===== config.mk =====
export PLATFORM = asap7
export DESIGN_NAME = ps2_rx_buffer_controller
export DESIGN_NICKNAME = d
export VERILOG_FILES = /design/src/rtl/ps2_pkg.sv /design/src/rtl/ps2_line_filter.sv /design/src/rtl/ps2_rx_buffer_controller.sv
export SDC_FILE = /design/constraint.sdc
export NUM_CORES = 1
export LEC_CHECK = 0
export ABC_AREA = 1
export BUFFER_PORTS_ARGS = -buffer_cell BUFx4_ASAP7_75t_R
export CAP_MARGIN = 20
export CORE_MARGIN = 1
export CORE_UTILIZATION = 57
export CORNER = TC
export DETAILED_ROUTE_END_ITERATION = 10
export GPL_ROUTABILITY_DRIVEN = 0
export GPL_TIMING_DRIVEN = 1
export PLACE_DENSITY = 0.83
export SLEW_MARGIN = 20
export SYNTH_ARGS = -nofsm -noshare
export SYNTH_HDL_FRONTEND = slang
export SYNTH_SLANG_ARGS = --single-unit

===== constraint.sdc =====
# times in ps, capacitances in fF
create_clock -name system_clk -period 350 [get_ports system_clk]
set_clock_uncertainty 15 [all_clocks]
set_input_delay 17.5 -clock system_clk [delete_from_list [all_inputs] [get_ports system_clk]]
set_output_delay 17.5 -clock system_clk [all_outputs]
set_load 0.5 [all_outputs]

===== src/rtl/ps2_pkg.sv =====
// Shared definitions for the PS/2 receive path: frame FSM encoding,
// frame geometry and default sizing of the receive buffer.
package ps2_pkg;
    typedef enum logic [1:0] {
        ST_IDLE,
        ST_DATA,
        ST_PARITY,
        ST_STOP
    } ps2_state_e;

    localparam int PS2_FRAME_BITS     = 11;
    localparam int PS2_DATA_BITS      = 8;
    localparam int PS2_ADDR_W         = 5;
    localparam int PS2_FILTER_LEN     = 4;
    localparam int PS2_TIMEOUT_CYCLES = 50000;
endpackage


===== src/rtl/ps2_line_filter.sv =====
// Synchronizes the raw PS/2 lines, deglitches the clock line and emits a
// one-cycle strobe with the sampled data bit on each filtered falling edge.
module ps2_line_filter #(
    parameter int FILTER_LEN = 4
) (
    input  logic clk_i,
    input  logic rst_i,
    input  logic ps2_clk_i,
    input  logic ps2_data_i,
    output logic strobe_o,
    output logic data_sync_o
);
    localparam int CW = $clog2(FILTER_LEN + 1);

    logic [1:0]    clk_sync_q, dat_sync_q;
    logic          filt_q, filt_d;
    logic [CW-1:0] cnt_q, cnt_d;
    logic          strobe_q, data_q;

    // The filtered level flips only after FILTER_LEN consecutive disagreeing samples.
    always_comb begin
        filt_d = filt_q;
        cnt_d  = '0;
        if (clk_sync_q[1] != filt_q) begin
            if (cnt_q == CW'(FILTER_LEN - 1)) filt_d = ~filt_q;
            else                              cnt_d  = cnt_q + 1'b1;
        end
    end

    always_ff @(posedge clk_i) begin
        if (rst_i) begin
            clk_sync_q <= 2'b11;
            dat_sync_q <= 2'b11;
            filt_q     <= 1'b1;
            cnt_q      <= '0;
            strobe_q   <= 1'b0;
            data_q     <= 1'b1;
        end else begin
            clk_sync_q <= {clk_sync_q[0], ps2_clk_i};
            dat_sync_q <= {dat_sync_q[0], ps2_data_i};
            filt_q     <= filt_d;
            cnt_q      <= cnt_d;
            strobe_q   <= filt_q & ~filt_d;
            data_q     <= dat_sync_q[1];
        end
    end

    assign strobe_o    = strobe_q;
    assign data_sync_o = data_q;
endmodule


===== src/rtl/ps2_rx_buffer_controller.sv =====
// PS/2 keyboard receiver: frame FSM with watchdog feeding a circular byte
// FIFO with sticky frame-error and overflow flags.
module ps2_rx_buffer_controller
    import ps2_pkg::*;
#(
    parameter int ADDR_W         = PS2_ADDR_W,
    parameter int FILTER_LEN     = PS2_FILTER_LEN,
    parameter int TIMEOUT_CYCLES = PS2_TIMEOUT_CYCLES
) (
    input  logic                system_clk,
    input  logic                reset,
    input  logic                PS2_clk,
    input  logic                PS2_data,
    input  logic                read,
    input  logic                clear_flags,
    output logic [7:0]          out,
    output logic                empty,
    output logic                full,
    output logic [ADDR_W:0]     count,
    output logic                frame_error,
    output logic                overflow
);
    localparam int WDW = $clog2(TIMEOUT_CYCLES + 1);
    localparam logic [ADDR_W:0] FULL_CNT = {1'b1, {ADDR_W{1'b0}}};

    logic strobe, bit_in;

    ps2_line_filter #(.FILTER_LEN(FILTER_LEN)) u_filter (
        .clk_i       (system_clk),
        .rst_i       (reset),
        .ps2_clk_i   (PS2_clk),
        .ps2_data_i  (PS2_data),
        .strobe_o    (strobe),
        .data_sync_o (bit_in)
    );

    ps2_state_e               state_q, state_d;
    logic [2:0]               bit_cnt_q, bit_cnt_d;
    logic [PS2_DATA_BITS-1:0] shift_q, shift_d;
    logic                     parity_ok_q, parity_ok_d;
    logic [WDW-1:0]           wdog_q, wdog_d;
    logic                     push, frame_fault;

    always_comb begin
        state_d     = state_q;
        bit_cnt_d   = bit_cnt_q;
        shift_d     = shift_q;
        parity_ok_d = parity_ok_q;
        wdog_d      = '0;
        push        = 1'b0;
        frame_fault = 1'b0;
        if (strobe) begin
            unique case (state_q)
                ST_IDLE: if (!bit_in) begin
                    state_d   = ST_DATA;
                    bit_cnt_d = '0;
                end
                ST_DATA: begin
                    shift_d   = {bit_in, shift_q[PS2_DATA_BITS-1:1]};
                    bit_cnt_d = bit_cnt_q + 3'd1;
                    if (bit_cnt_q == 3'd7) state_d = ST_PARITY;
                end
                ST_PARITY: begin
                    parity_ok_d = ^shift_q ^ bit_in;
                    state_d     = ST_STOP;
                end
                ST_STOP: begin
                    if (bit_in && parity_ok_q) push        = 1'b1;
                    else                       frame_fault = 1'b1;
                    state_d = ST_IDLE;
                end
                default: state_d = ST_IDLE;
            endcase
        end else if (state_q != ST_IDLE) begin
            // Watchdog only runs mid-frame; a stalled frame is abandoned.
            if (wdog_q == WDW'(TIMEOUT_CYCLES - 1)) begin
                state_d     = ST_IDLE;
                shift_d     = '0;
                frame_fault = 1'b1;
            end else begin
                wdog_d = wdog_q + 1'b1;
            end
        end
    end

    always_ff @(posedge system_clk) begin
        if (reset) begin
            state_q     <= ST_IDLE;
            bit_cnt_q   <= '0;
            shift_q     <= '0;
            parity_ok_q <= 1'b0;
            wdog_q      <= '0;
        end else begin
            state_q     <= state_d;
            bit_cnt_q   <= bit_cnt_d;
            shift_q     <= shift_d;
            parity_ok_q <= parity_ok_d;
            wdog_q      <= wdog_d;
        end
    end

    logic [7:0]        mem [2**ADDR_W];
    logic [ADDR_W-1:0] wr_ptr_q, rd_ptr_q, rd_nxt;
    logic [ADDR_W:0]   count_q, count_d;
    logic [7:0]        out_q, out_d;
    logic              do_push, do_pop, ovf_set, is_full;

    // out_q mirrors mem[rd_ptr]; the pushed byte bypasses when it becomes the head.
    always_comb begin
        is_full = (count_q == FULL_CNT);
        do_pop  = read && (count_q != '0);
        do_push = push && (!is_full || do_pop);
        ovf_set = push && is_full && !do_pop;
        rd_nxt  = rd_ptr_q + 1'b1;
        count_d = count_q;
        out_d   = out_q;
        if (do_push && !do_pop) count_d = count_q + 1'b1;
        if (do_pop && !do_push) count_d = count_q - 1'b1;
        if (do_push && count_q == '0)                out_d = shift_q;
        else if (do_pop && count_q > 1)              out_d = mem[rd_nxt];
        else if (do_pop && do_push && count_q == 1)  out_d = shift_q;
    end

    always_ff @(posedge system_clk) begin
        if (do_push) mem[wr_ptr_q] <= shift_q;
    end

    always_ff @(posedge system_clk) begin
        if (reset) begin
            wr_ptr_q    <= '0;
            rd_ptr_q    <= '0;
            count_q     <= '0;
            out_q       <= 8'h00;
            frame_error <= 1'b0;
            overflow    <= 1'b0;
        end else begin
            if (do_push) wr_ptr_q <= wr_ptr_q + 1'b1;
            if (do_pop)  rd_ptr_q <= rd_nxt;
            count_q     <= count_d;
            out_q       <= out_d;
            frame_error <= frame_fault | (frame_error & ~clear_flags);
            overflow    <= ovf_set | (overflow & ~clear_flags);
        end
    end

    assign out   = out_q;
    assign count = count_q;
    assign empty = (count_q == '0);
    assign full  = is_full;
endmodule


==> impl_metrics.py, run 1 <==
metrics = {
    "die": {
        "num_rows": 76,
        "dieArea_um2": 511,
        "fp.dieW_um": 22.6,
        "core_um2": 422,
        "initial_utilization": 0.573,
        "num_io_pins": 24,
        "die_h_um": 22.6,
    },
    "setup_path": {
        "crit_arrival_ps": 425,
        "end_kind": "flop",
        "crit_fanout": 6,
        "crit_type": "flop to flop",
        "ff2ff_setup_slack_ps": -2,
        "startpoint": "state_q[0]",
        "r2r_start": "state_q[0]",
        "critPathLaunchType": "flop",
        "cp.required_ps": 423,
    },
    "pwr": {
        "powerDensity_nw_per_um2": 12500,
        "ir_drop_mv": 7.61,
        "p_leak_nw": 273,
    },
    "placement": {
        "io_buffers": 23,
        "pre_cts_slack_ps": -4.49,
        "place_area_um2": 249,
        "dp_hpwl_mm": 3.32,
    },
    "drt": {
        "vias": 16800,
        "drt_iter0_markers": 310,
        "drc": 0,
        "wl_per_cell_um": 2.37,
        "drtPass1Iterations": 4,
        "antenna_left": 0,
        "drt_wl_total_mm": 5.15,
        "via_per_inst": 7.73,
    },
    "cells_and_area": {
        "layout_commonest_cell": "OAI21x1",
        "utilization": 0.637,
        "final_cell_mix": "OAI21x1 (327), DFFHQNx1 (312), NAND2x1 (297)",
        "final_area_um2": 269,
        "drive_gt1_frac": 0.209,
        "num-nets-final": 1997,
        "antenna_cells": 0,
        "syn_to_final_growth_pct": 11.0,
        "fill_cells": 1929,
    },
    "run_status": {
        "status": "finished, violations left",
        "violations": "setup timing",
    },
    "clocking": {
        "clkTransAtPathRegs_ps": 15,
        "clk_latency_ps": 101,
        "cts_buffers": 40,
        "clock-sinks": 322,
        "ctsLongestPathBuffers": 3,
        "cts_tree": "done",
        "ctsHtreeMaxLevel": 2,
        "cts_root_buf": "BUFx4",
    },
    "min_path": {
        "min_from": "reset",
        "hp-class": "primary input to flop",
    },
    "sta": {
        "slew_headroom": 0.428,
        "drv_slew": 0,
        "grt_setup_unrepaired": "true",
        "setup_viol": 12,
        "fmax_ghz": 2.84,
        "post-route-min-period_ps": 352,
        "hold_ws_ps": 14.8,
        "hold_viol_final": 0,
        "tightestPinTransition_ps": 183,
        "postLayoutSetupSlackWorst_ps": -1.99,
        "fin_crit_sh": 1.01,
    },
    "logic_synthesis": {
        "synth_cell_type_count": 33,
        "syn_area_um2": 242,
        "yosysWarnings": 1,
        "synth.avg_cell_area_um2": 0.128,
        "syn_nets": 1897,
        "ys_seq_area_frac": 0.388,
        "netlist_instances": 1891,
        "ys_ff_latch": 322,
    },
    "global_route": {
        "grt_use_total": 0.116,
        "grt_pass1_wl_mm": 7.67,
        "grt_pass1_vias": 15000,
        "grt_max_degree": 45,
        "grt_overflow": 0,
    },
    "run": {
        "drv_cap": 0,
    },
}
## power breakdown
part           internal, mW  total [mW]  switching (mW)
Sequential             1.14        1.16          0.0259
Combinational         0.456        1.26           0.800
Clock                 0.545       0.943           0.398
## metrics by stage
stage          TNS (ps)  power [mW]  cells
3_3_place_gp          0        2.40   2033
6_report          -12.4        3.36   2174
5_1_grt            -406        3.43   2174
4_1_cts           -1.10        3.33   2133
3_5_place_dp      -36.7        2.41   2033
2_1_floorplan     -25.6        2.12   1891
## critical path, stage by stage, from the launching register on
cell	delay (ps)
DFFHQNx1	58
INVx2	18
NAND2x2	12
OR4x1	44
AOI21x1	33
NAND2x2	23
NOR2x2	19
BUFx6f	24
NAND2x1	21
BUFx6f	31
NAND2x1	16
OAI21x1	13
## Yosys cell counts
cell,number,share of area
AND2x2,25,0.0090
AND3x1,33,0.012
AND4x1,3,0.0013
AO21x1,134,0.048
AO221x1,1,0.00060
AO22x1,7,0.0038
AO32x1,1,0.00048
AOI211x1,1,0.00072
AOI21x1,102,0.049
AOI22x1,57,0.034
BUFx12f,2,0.0022
BUFx2,106,0.032
BUFx3,18,0.0065
BUFx6f,17,0.010
DFFHQNx1,322,0.39
INVx1,219,0.040
INVx2,2,0.00048
NAND2x1,330,0.12
NAND2x2,12,0.0072
NAND3x1,10,0.0066
NOR2x1,61,0.022
NOR2x2,4,0.0024
NOR3x1,5,0.0033
OA211x2,5,0.0024
OA21x2,32,0.013
OAI21x1,327,0.16
OAI22x1,9,0.0054
OR2x2,4,0.0014
OR3x1,19,0.0069
OR4x1,7,0.0030
OR5x1,1,0.00048
XNOR2x2,3,0.0020
XOR2x2,12,0.0080
## area by class of cell
cell class | instances | area [um^2] | share of cell area
Clock buffer | 72 | 10.4 | 0.0387
Tap cell | 152 | 4.43 | 0.0165
Sequential cell | 322 | 94.0 | 0.350
Clock inverter | 1 | 0.0729 | 0.000271
Inverter | 221 | 9.78 | 0.0364
Multi-Input combinational cell | 1212 | 129 | 0.481
Timing Repair Buffer | 194 | 20.8 | 0.0775
## worst paths after layout
check | endpoint | cells after the start
worst max register to register | mem[11][3] | 11
worst min register to register | u_filter.data_sync_o | 1
worst max-delay path | mem[11][3] | 11
worst min-delay path | shift_q[0] | 6
## layer usage
metal	vias to the layer above	global-route usage	wire length, um
M1	6394	-	-
M2	9268	0.281	1840
M3	1065	0.236	2550
M4	84	0.0286	686
M5	2	0.0204	78
M6	0	0	1
M7	-	0	0
## registers in the layout, summed over array words and instances (netlist names), 2 cells and up
signal and cells:
mem 256, wdog_q 16, out 8, shift_q 8
count 6, rd_ptr_q 5, wr_ptr_q 5, bit_cnt_q 3
u_filter.cnt_q 3, state_q 2, u_filter.clk_sync_q 2, u_filter.dat_sync_q 2
## what timing repair did
| item | CTS | global route |
|---|---|---|
| gates cloned | 1 | 19 |
| pin swaps | 4 | 11 |
| hold buffers | 25 | 1 |
| endpoints found under the setup margin | 75 | 152 |
| resized for setup | 6 | 74 |
| hold endpoints to repair | 58 | 1 |
| setup buffers | 1 | 21 |
## logic make-up after synthesis
logic type,after synthesis,synth area share
AND/OR/NAND/NOR,514,0.195
buffers and inverters,364,0.0909
flip-flops,322,0.388
XOR/XNOR,15,0.00994
AO/OA/AOI/OAI,676,0.316
Power figures use the tool's default switching activity.
==> run 2: changes to the inputs <==
SKIP_CTS_REPAIR_TIMING = 1   (was not set)
==> impl_metrics.py, run 2 (same netlist as run 1, synthesis figures left out) <==
metrics = {
    "run_status": {
        "status": "finished, violations left",
        "violations": "setup timing",
    },
    "clocking": {
        "cts_root_buf": "BUFx4",
        "ctsLongestPathBuffers": 3,
        "cts_tree": "done",
        "ctsHtreeMaxLevel": 2,
        "cts_buffers": 40,
        "clkTransAtPathRegs_ps": 15,
        "clk_latency_ps": 101,
        "clock-sinks": 322,
    },
    "drt": {
        "antenna_left": 0,
        "via_per_inst": 7.69,
        "drtPass1Iterations": 4,
        "wl_per_cell_um": 2.35,
        "topRoutingLayerUsed": "M5",
        "drt_wl_total_mm": 5.15,
        "drt-m2-wl_mm": 1.83,
        "drc": 0,
        "drt_iter0_markers": 346,
        "vias": 16800,
        "wl_m4_um": 665,
        "wl_m3_mm": 2.57,
    },
    "sta": {
        "slew_headroom": 0.408,
        "fin_crit_sh": 1.02,
        "fmax_ghz": 2.80,
        "setup_viol": 22,
        "postLayoutSetupSlackWorst_ps": -7.68,
        "drv_slew": 0,
        "grt_setup_unrepaired": "true",
        "tightestPinTransition_ps": 190,
        "post-route-min-period_ps": 358,
        "hold_viol_final": 0,
    },
    "setup_path": {
        "crit_type": "flop to flop",
        "crit_chain": "INVx2, NAND2x2, OR4x1, AOI21x1, AND3x4, BUFx12f, NAND2x2, BUFx6f, NAND2x1, OAI21x1",
        "crit_arrival_ps": 431,
        "cp_top_family": "simple AND/OR/NAND/NOR gates",
        "critPathLaunchType": "flop",
        "cp_slowest_cell": "DFFHQNx1",
        "crit_top_cell": "NAND2x2",
        "cp.buffers_inverters": 3,
        "cpPeakStageDelay_ps": 58,
        "end_kind": "flop",
        "cp.required_ps": 423,
        "crit_fanout": 21,
    },
    "cells_and_area": {
        "drive_gt1_frac": 0.213,
        "largest_register_ffs": 256,
        "final_cell_mix": "OAI21x1 (327), DFFHQNx1 (312), NAND2x1 (298)",
        "seq_area_um2": 94.0,
        "num-nets-final": 2010,
        "largest-register": "mem",
        "layout_commonest_cell": "OAI21x1",
        "syn_to_final_growth_pct": 11.8,
        "fill_cells": 1928,
        "multi_input_area_um2": 129,
        "final_area_um2": 271,
        "antenna_cells": 0,
        "stdcell_count": 2187,
        "reg_top3": "mem (256), wdog_q (16)",
    },
    "die": {
        "die_h_um": 22.6,
        "initial_utilization": 0.573,
        "num_rows": 76,
        "dieArea_um2": 511,
        "core_um2": 422,
        "num_io_pins": 24,
        "fp.dieW_um": 22.6,
    },
    "pwr": {
        "report.power.total_mw": 3.36,
        "ir_drop_mv": 7.65,
        "powerDensity_nw_per_um2": 12400,
        "p_leak_nw": 279,
    },
    "global_route": {
        "grt_use_total": 0.115,
        "grt_max_degree": 45,
        "grt_pass1_vias": 14900,
        "grt_overflow": 0,
        "grt_pass1_wl_mm": 7.60,
    },
    "placement": {
        "io_buffers": 23,
        "place_area_um2": 249,
        "dp_hpwl_mm": 3.32,
        "pre_cts_slack_ps": -4.49,
        "dp_cells": 2033,
    },
    "run": {
        "drv_cap": 0,
    },
    "min_path": {
        "hp-class": "primary input to flop",
    },
}
## run 2: changes by cell type in the layout (fill, tap and decap cells not counted), sizes merged
cell | previous run | this run
BUF | 266 | 279
## run 2: final cells by class
type,instances,share of cell area
Clock buffer,72,0.0385
Tap cell,152,0.0164
Clock inverter,1,0.000269
Multi-Input combinational cell,1212,0.477
Inverter,221,0.0360
Sequential cell,322,0.347
Timing Repair Buffer,207,0.0842
## run 2: per-layer routing
metal  track usage  vias to the layer above
M4          0.0280                       86
M2           0.281                     9246
M1               -                     6420
M5          0.0204                        0
M7               0                        -
M3           0.232                     1071
M6               0                        0
## run 2: worst min-delay path, stage by stage
cell and delay [ps]:
BUFx2 13, BUFx2 15, BUFx4 21, BUFx2 18
BUFx3 40, AOI21x1 16
## run 2: final timing paths
path	from	end	slack (ps)	depth (start not counted)
worst max register to register	state_q[0]	mem[10][3]	-8	10
worst max-delay path	state_q[0]	mem[10][3]	-8	10
worst min-delay path	reset	shift_q[0]	13	6
worst min register to register	u_filter.dat_sync_q[1]	u_filter.data_sync_o	29	1
## run 2: where the power goes
| part | total, mW | leakage (nW) | switching [mW] | internal, mW |
|---|---|---|---|---|
| Sequential | 1.16 | 70.3 | 0.0252 | 1.14 |
| Clock | 0.942 | 13.7 | 0.398 | 0.545 |
| Combinational | 1.25 | 195 | 0.799 | 0.452 |
| Total | 3.36 | 279 | 1.22 | 2.13 |
## run 2: through the flow
| stage | hold WS, ps | util | TNS, ps |
|---|---|---|---|
| global route | 9.89 | 0.641 | -1041 |
| finish | 13.5 | 0.641 | -44.6 |
| CTS | -73.2 | 0.615 | -338 |
| global placement | 31.1 | 0.590 | 0 |
| floorplan | 12.6 | - | -25.6 |
| detailed placement | 31.2 | 0.590 | -36.7 |
==> run 3: changes to the inputs <==
PLACE_DENSITY = 0.8   (was 0.83)
==> impl_metrics.py, run 3 (same netlist as run 1, synthesis figures left out) <==
metrics = {
    "run_status": {
        "violations": "setup timing",
        "status": "finished, violations left",
    },
    "setup_path": {
        "crit_type": "flop to flop",
        "cp.buffers_inverters": 2,
        "cp.required_ps": 424,
        "crit_arrival_ps": 436,
        "crit_chain": "NAND2x1, NOR2x2, NAND2x2, NOR2x2, AOI21x1, AND3x1, BUFx10, NAND2x1, BUFx6f, NAND2x1, OAI21x1",
        "critPathLaunchType": "flop",
        "crit_top_cell": "NAND2x1",
        "cpPeakStageDelay_ps": 56,
        "end_kind": "flop",
        "cp_slowest_cell": "DFFHQNx1",
        "crit_fanout": 25,
        "cp_top_family": "simple AND/OR/NAND/NOR gates",
    },
    "cells_and_area": {
        "fill_cells": 2021,
        "drive_gt1_frac": 0.208,
        "multi_input_area_um2": 129,
        "final_cell_mix": "OAI21x1 (327), DFFHQNx1 (312), NAND2x1 (307)",
        "largest_register_ffs": 256,
        "syn_to_final_growth_pct": 11.5,
        "antenna_cells": 0,
        "num-nets-final": 2009,
        "utilization": 0.639,
        "largest-register": "mem",
        "layout_commonest_cell": "OAI21x1",
        "seq_area_um2": 94.0,
        "reg_top3": "mem (256), wdog_q (16)",
    },
    "clocking": {
        "cts_buffers": 39,
        "cts_tree": "done",
        "clkTransAtPathRegs_ps": 16,
        "ctsLongestPathBuffers": 3,
        "clk_latency_ps": 102,
        "cts_root_buf": "BUFx4",
        "ctsHtreeMaxLevel": 2,
        "clock-sinks": 322,
    },
    "die": {
        "initial_utilization": 0.573,
        "num_io_pins": 24,
        "core_um2": 422,
        "dieArea_um2": 511,
        "die_h_um": 22.6,
        "fp.dieW_um": 22.6,
        "num_rows": 76,
    },
    "sta": {
        "slew_headroom": 0.437,
        "fin_crit_sh": 1.03,
        "post-route-min-period_ps": 362,
        "fmax_ghz": 2.76,
        "tightestPinTransition_ps": 180,
        "postLayoutSetupSlackWorst_ps": -11.7,
        "hold_ws_ps": 15.1,
        "grt_setup_unrepaired": "true",
        "hold_viol_final": 0,
        "drv_slew": 0,
        "setup_viol": 80,
    },
    "pwr": {
        "powerDensity_nw_per_um2": 12500,
        "switching_power_mw": 1.23,
        "combPwrFrac": 0.381,
        "p_clk_frac": 0.275,
        "switching_share": 0.364,
        "p_leak_nw": 275,
        "seqPwrFrac": 0.344,
        "intPower_mw": 2.15,
        "ir_drop_mv": 7.16,
    },
    "drt": {
        "drt_iter0_markers": 349,
        "wl_per_cell_um": 2.38,
        "drt_wl_total_mm": 5.19,
        "drc": 0,
        "via_per_inst": 7.71,
        "antenna_left": 0,
        "drtPass1Iterations": 4,
        "vias": 16900,
    },
    "global_route": {
        "grt_use_total": 0.116,
        "grt_max_degree": 45,
        "grt_overflow": 0,
        "grt_pass1_wl_mm": 7.63,
        "grt_pass1_vias": 14900,
    },
    "min_path": {
        "hp-class": "primary input to flop",
    },
    "placement": {
        "dp_hpwl_mm": 3.35,
        "io_buffers": 23,
    },
    "run": {
        "drv_cap": 0,
    },
}
## run 3: worst register-to-register path, stage delays in order (launching register included)
cell      delay, ps
DFFHQNx1         56
NAND2x1          27
NOR2x2           22
NAND2x2          18
NOR2x2           14
AOI21x1          33
AND3x1           35
BUFx10           33
NAND2x1          24
BUFx6f           29
NAND2x1          30
OAI21x1          13
## run 3: power groups by stage
stage / Combinational [mW] / Clock [mW] / Sequential, mW
after floorplan: 0.926 / 0 / 1.19
after global placement: 1.19 / 0 / 1.20
after detailed placement: 1.19 / 0 / 1.20
after CTS: 1.19 / 0.932 / 1.17
after global routing: 1.33 / 0.968 / 1.16
final: 1.29 / 0.931 / 1.16
## run 3: per-layer routing
| metal | GRT usage | wire length [um] | share of wire | up-vias |
|---|---|---|---|---|
| M1 | - | - | - | 6419 |
| M2 | 0.273 | 1830 | 0.35 | 9257 |
| M3 | 0.238 | 2610 | 0.50 | 1091 |
| M4 | 0.0328 | 671 | 0.13 | 85 |
| M5 | 0.0180 | 84 | 0.016 | 0 |
| M6 | 0 | 0 | 0 | 0 |
| M7 | 0 | 0 | 0 | - |
## run 3: worst paths after layout
| check | to | cells after the start | slack [ps] | start |
|---|---|---|---|---|
| max reg2reg | mem[0][6] | 11 | -12 | count[3] |
| min reg2reg | u_filter.data_sync_o | 1 | 29 | u_filter.dat_sync_q[1] |
| max | mem[0][6] | 11 | -12 | count[3] |
| min | out[1] | 8 | 15 | read |
## run 3: per-stage QoR
| step | instances | setup WS [ps] | area, um^2 | setup TNS [ps] | power [mW] |
|---|---|---|---|---|---|
| final | 2186 | -11.7 | 270 | -318 | 3.38 |
| after global routing | 2186 | -18.5 | 270 | -1490 | 3.46 |
| after CTS | 2109 | -20.5 | 260 | -929 | 3.29 |
| after detailed placement | 2037 | -11.6 | 249 | -124 | 2.39 |
| after global placement | 2037 | -6.64 | 249 | -37.1 | 2.39 |
| after floorplan | 1891 | -2.72 | 242 | -25.6 | 2.12 |
## run 3: final cells by class
class	count	share of cell area
inverters	221	0.0362
clock inverters	2	0.000540
well taps	152	0.0164
clock buffers	70	0.0376
repair buffers	206	0.0828
multi-input cells	1213	0.478
flip-flops and latches	322	0.349
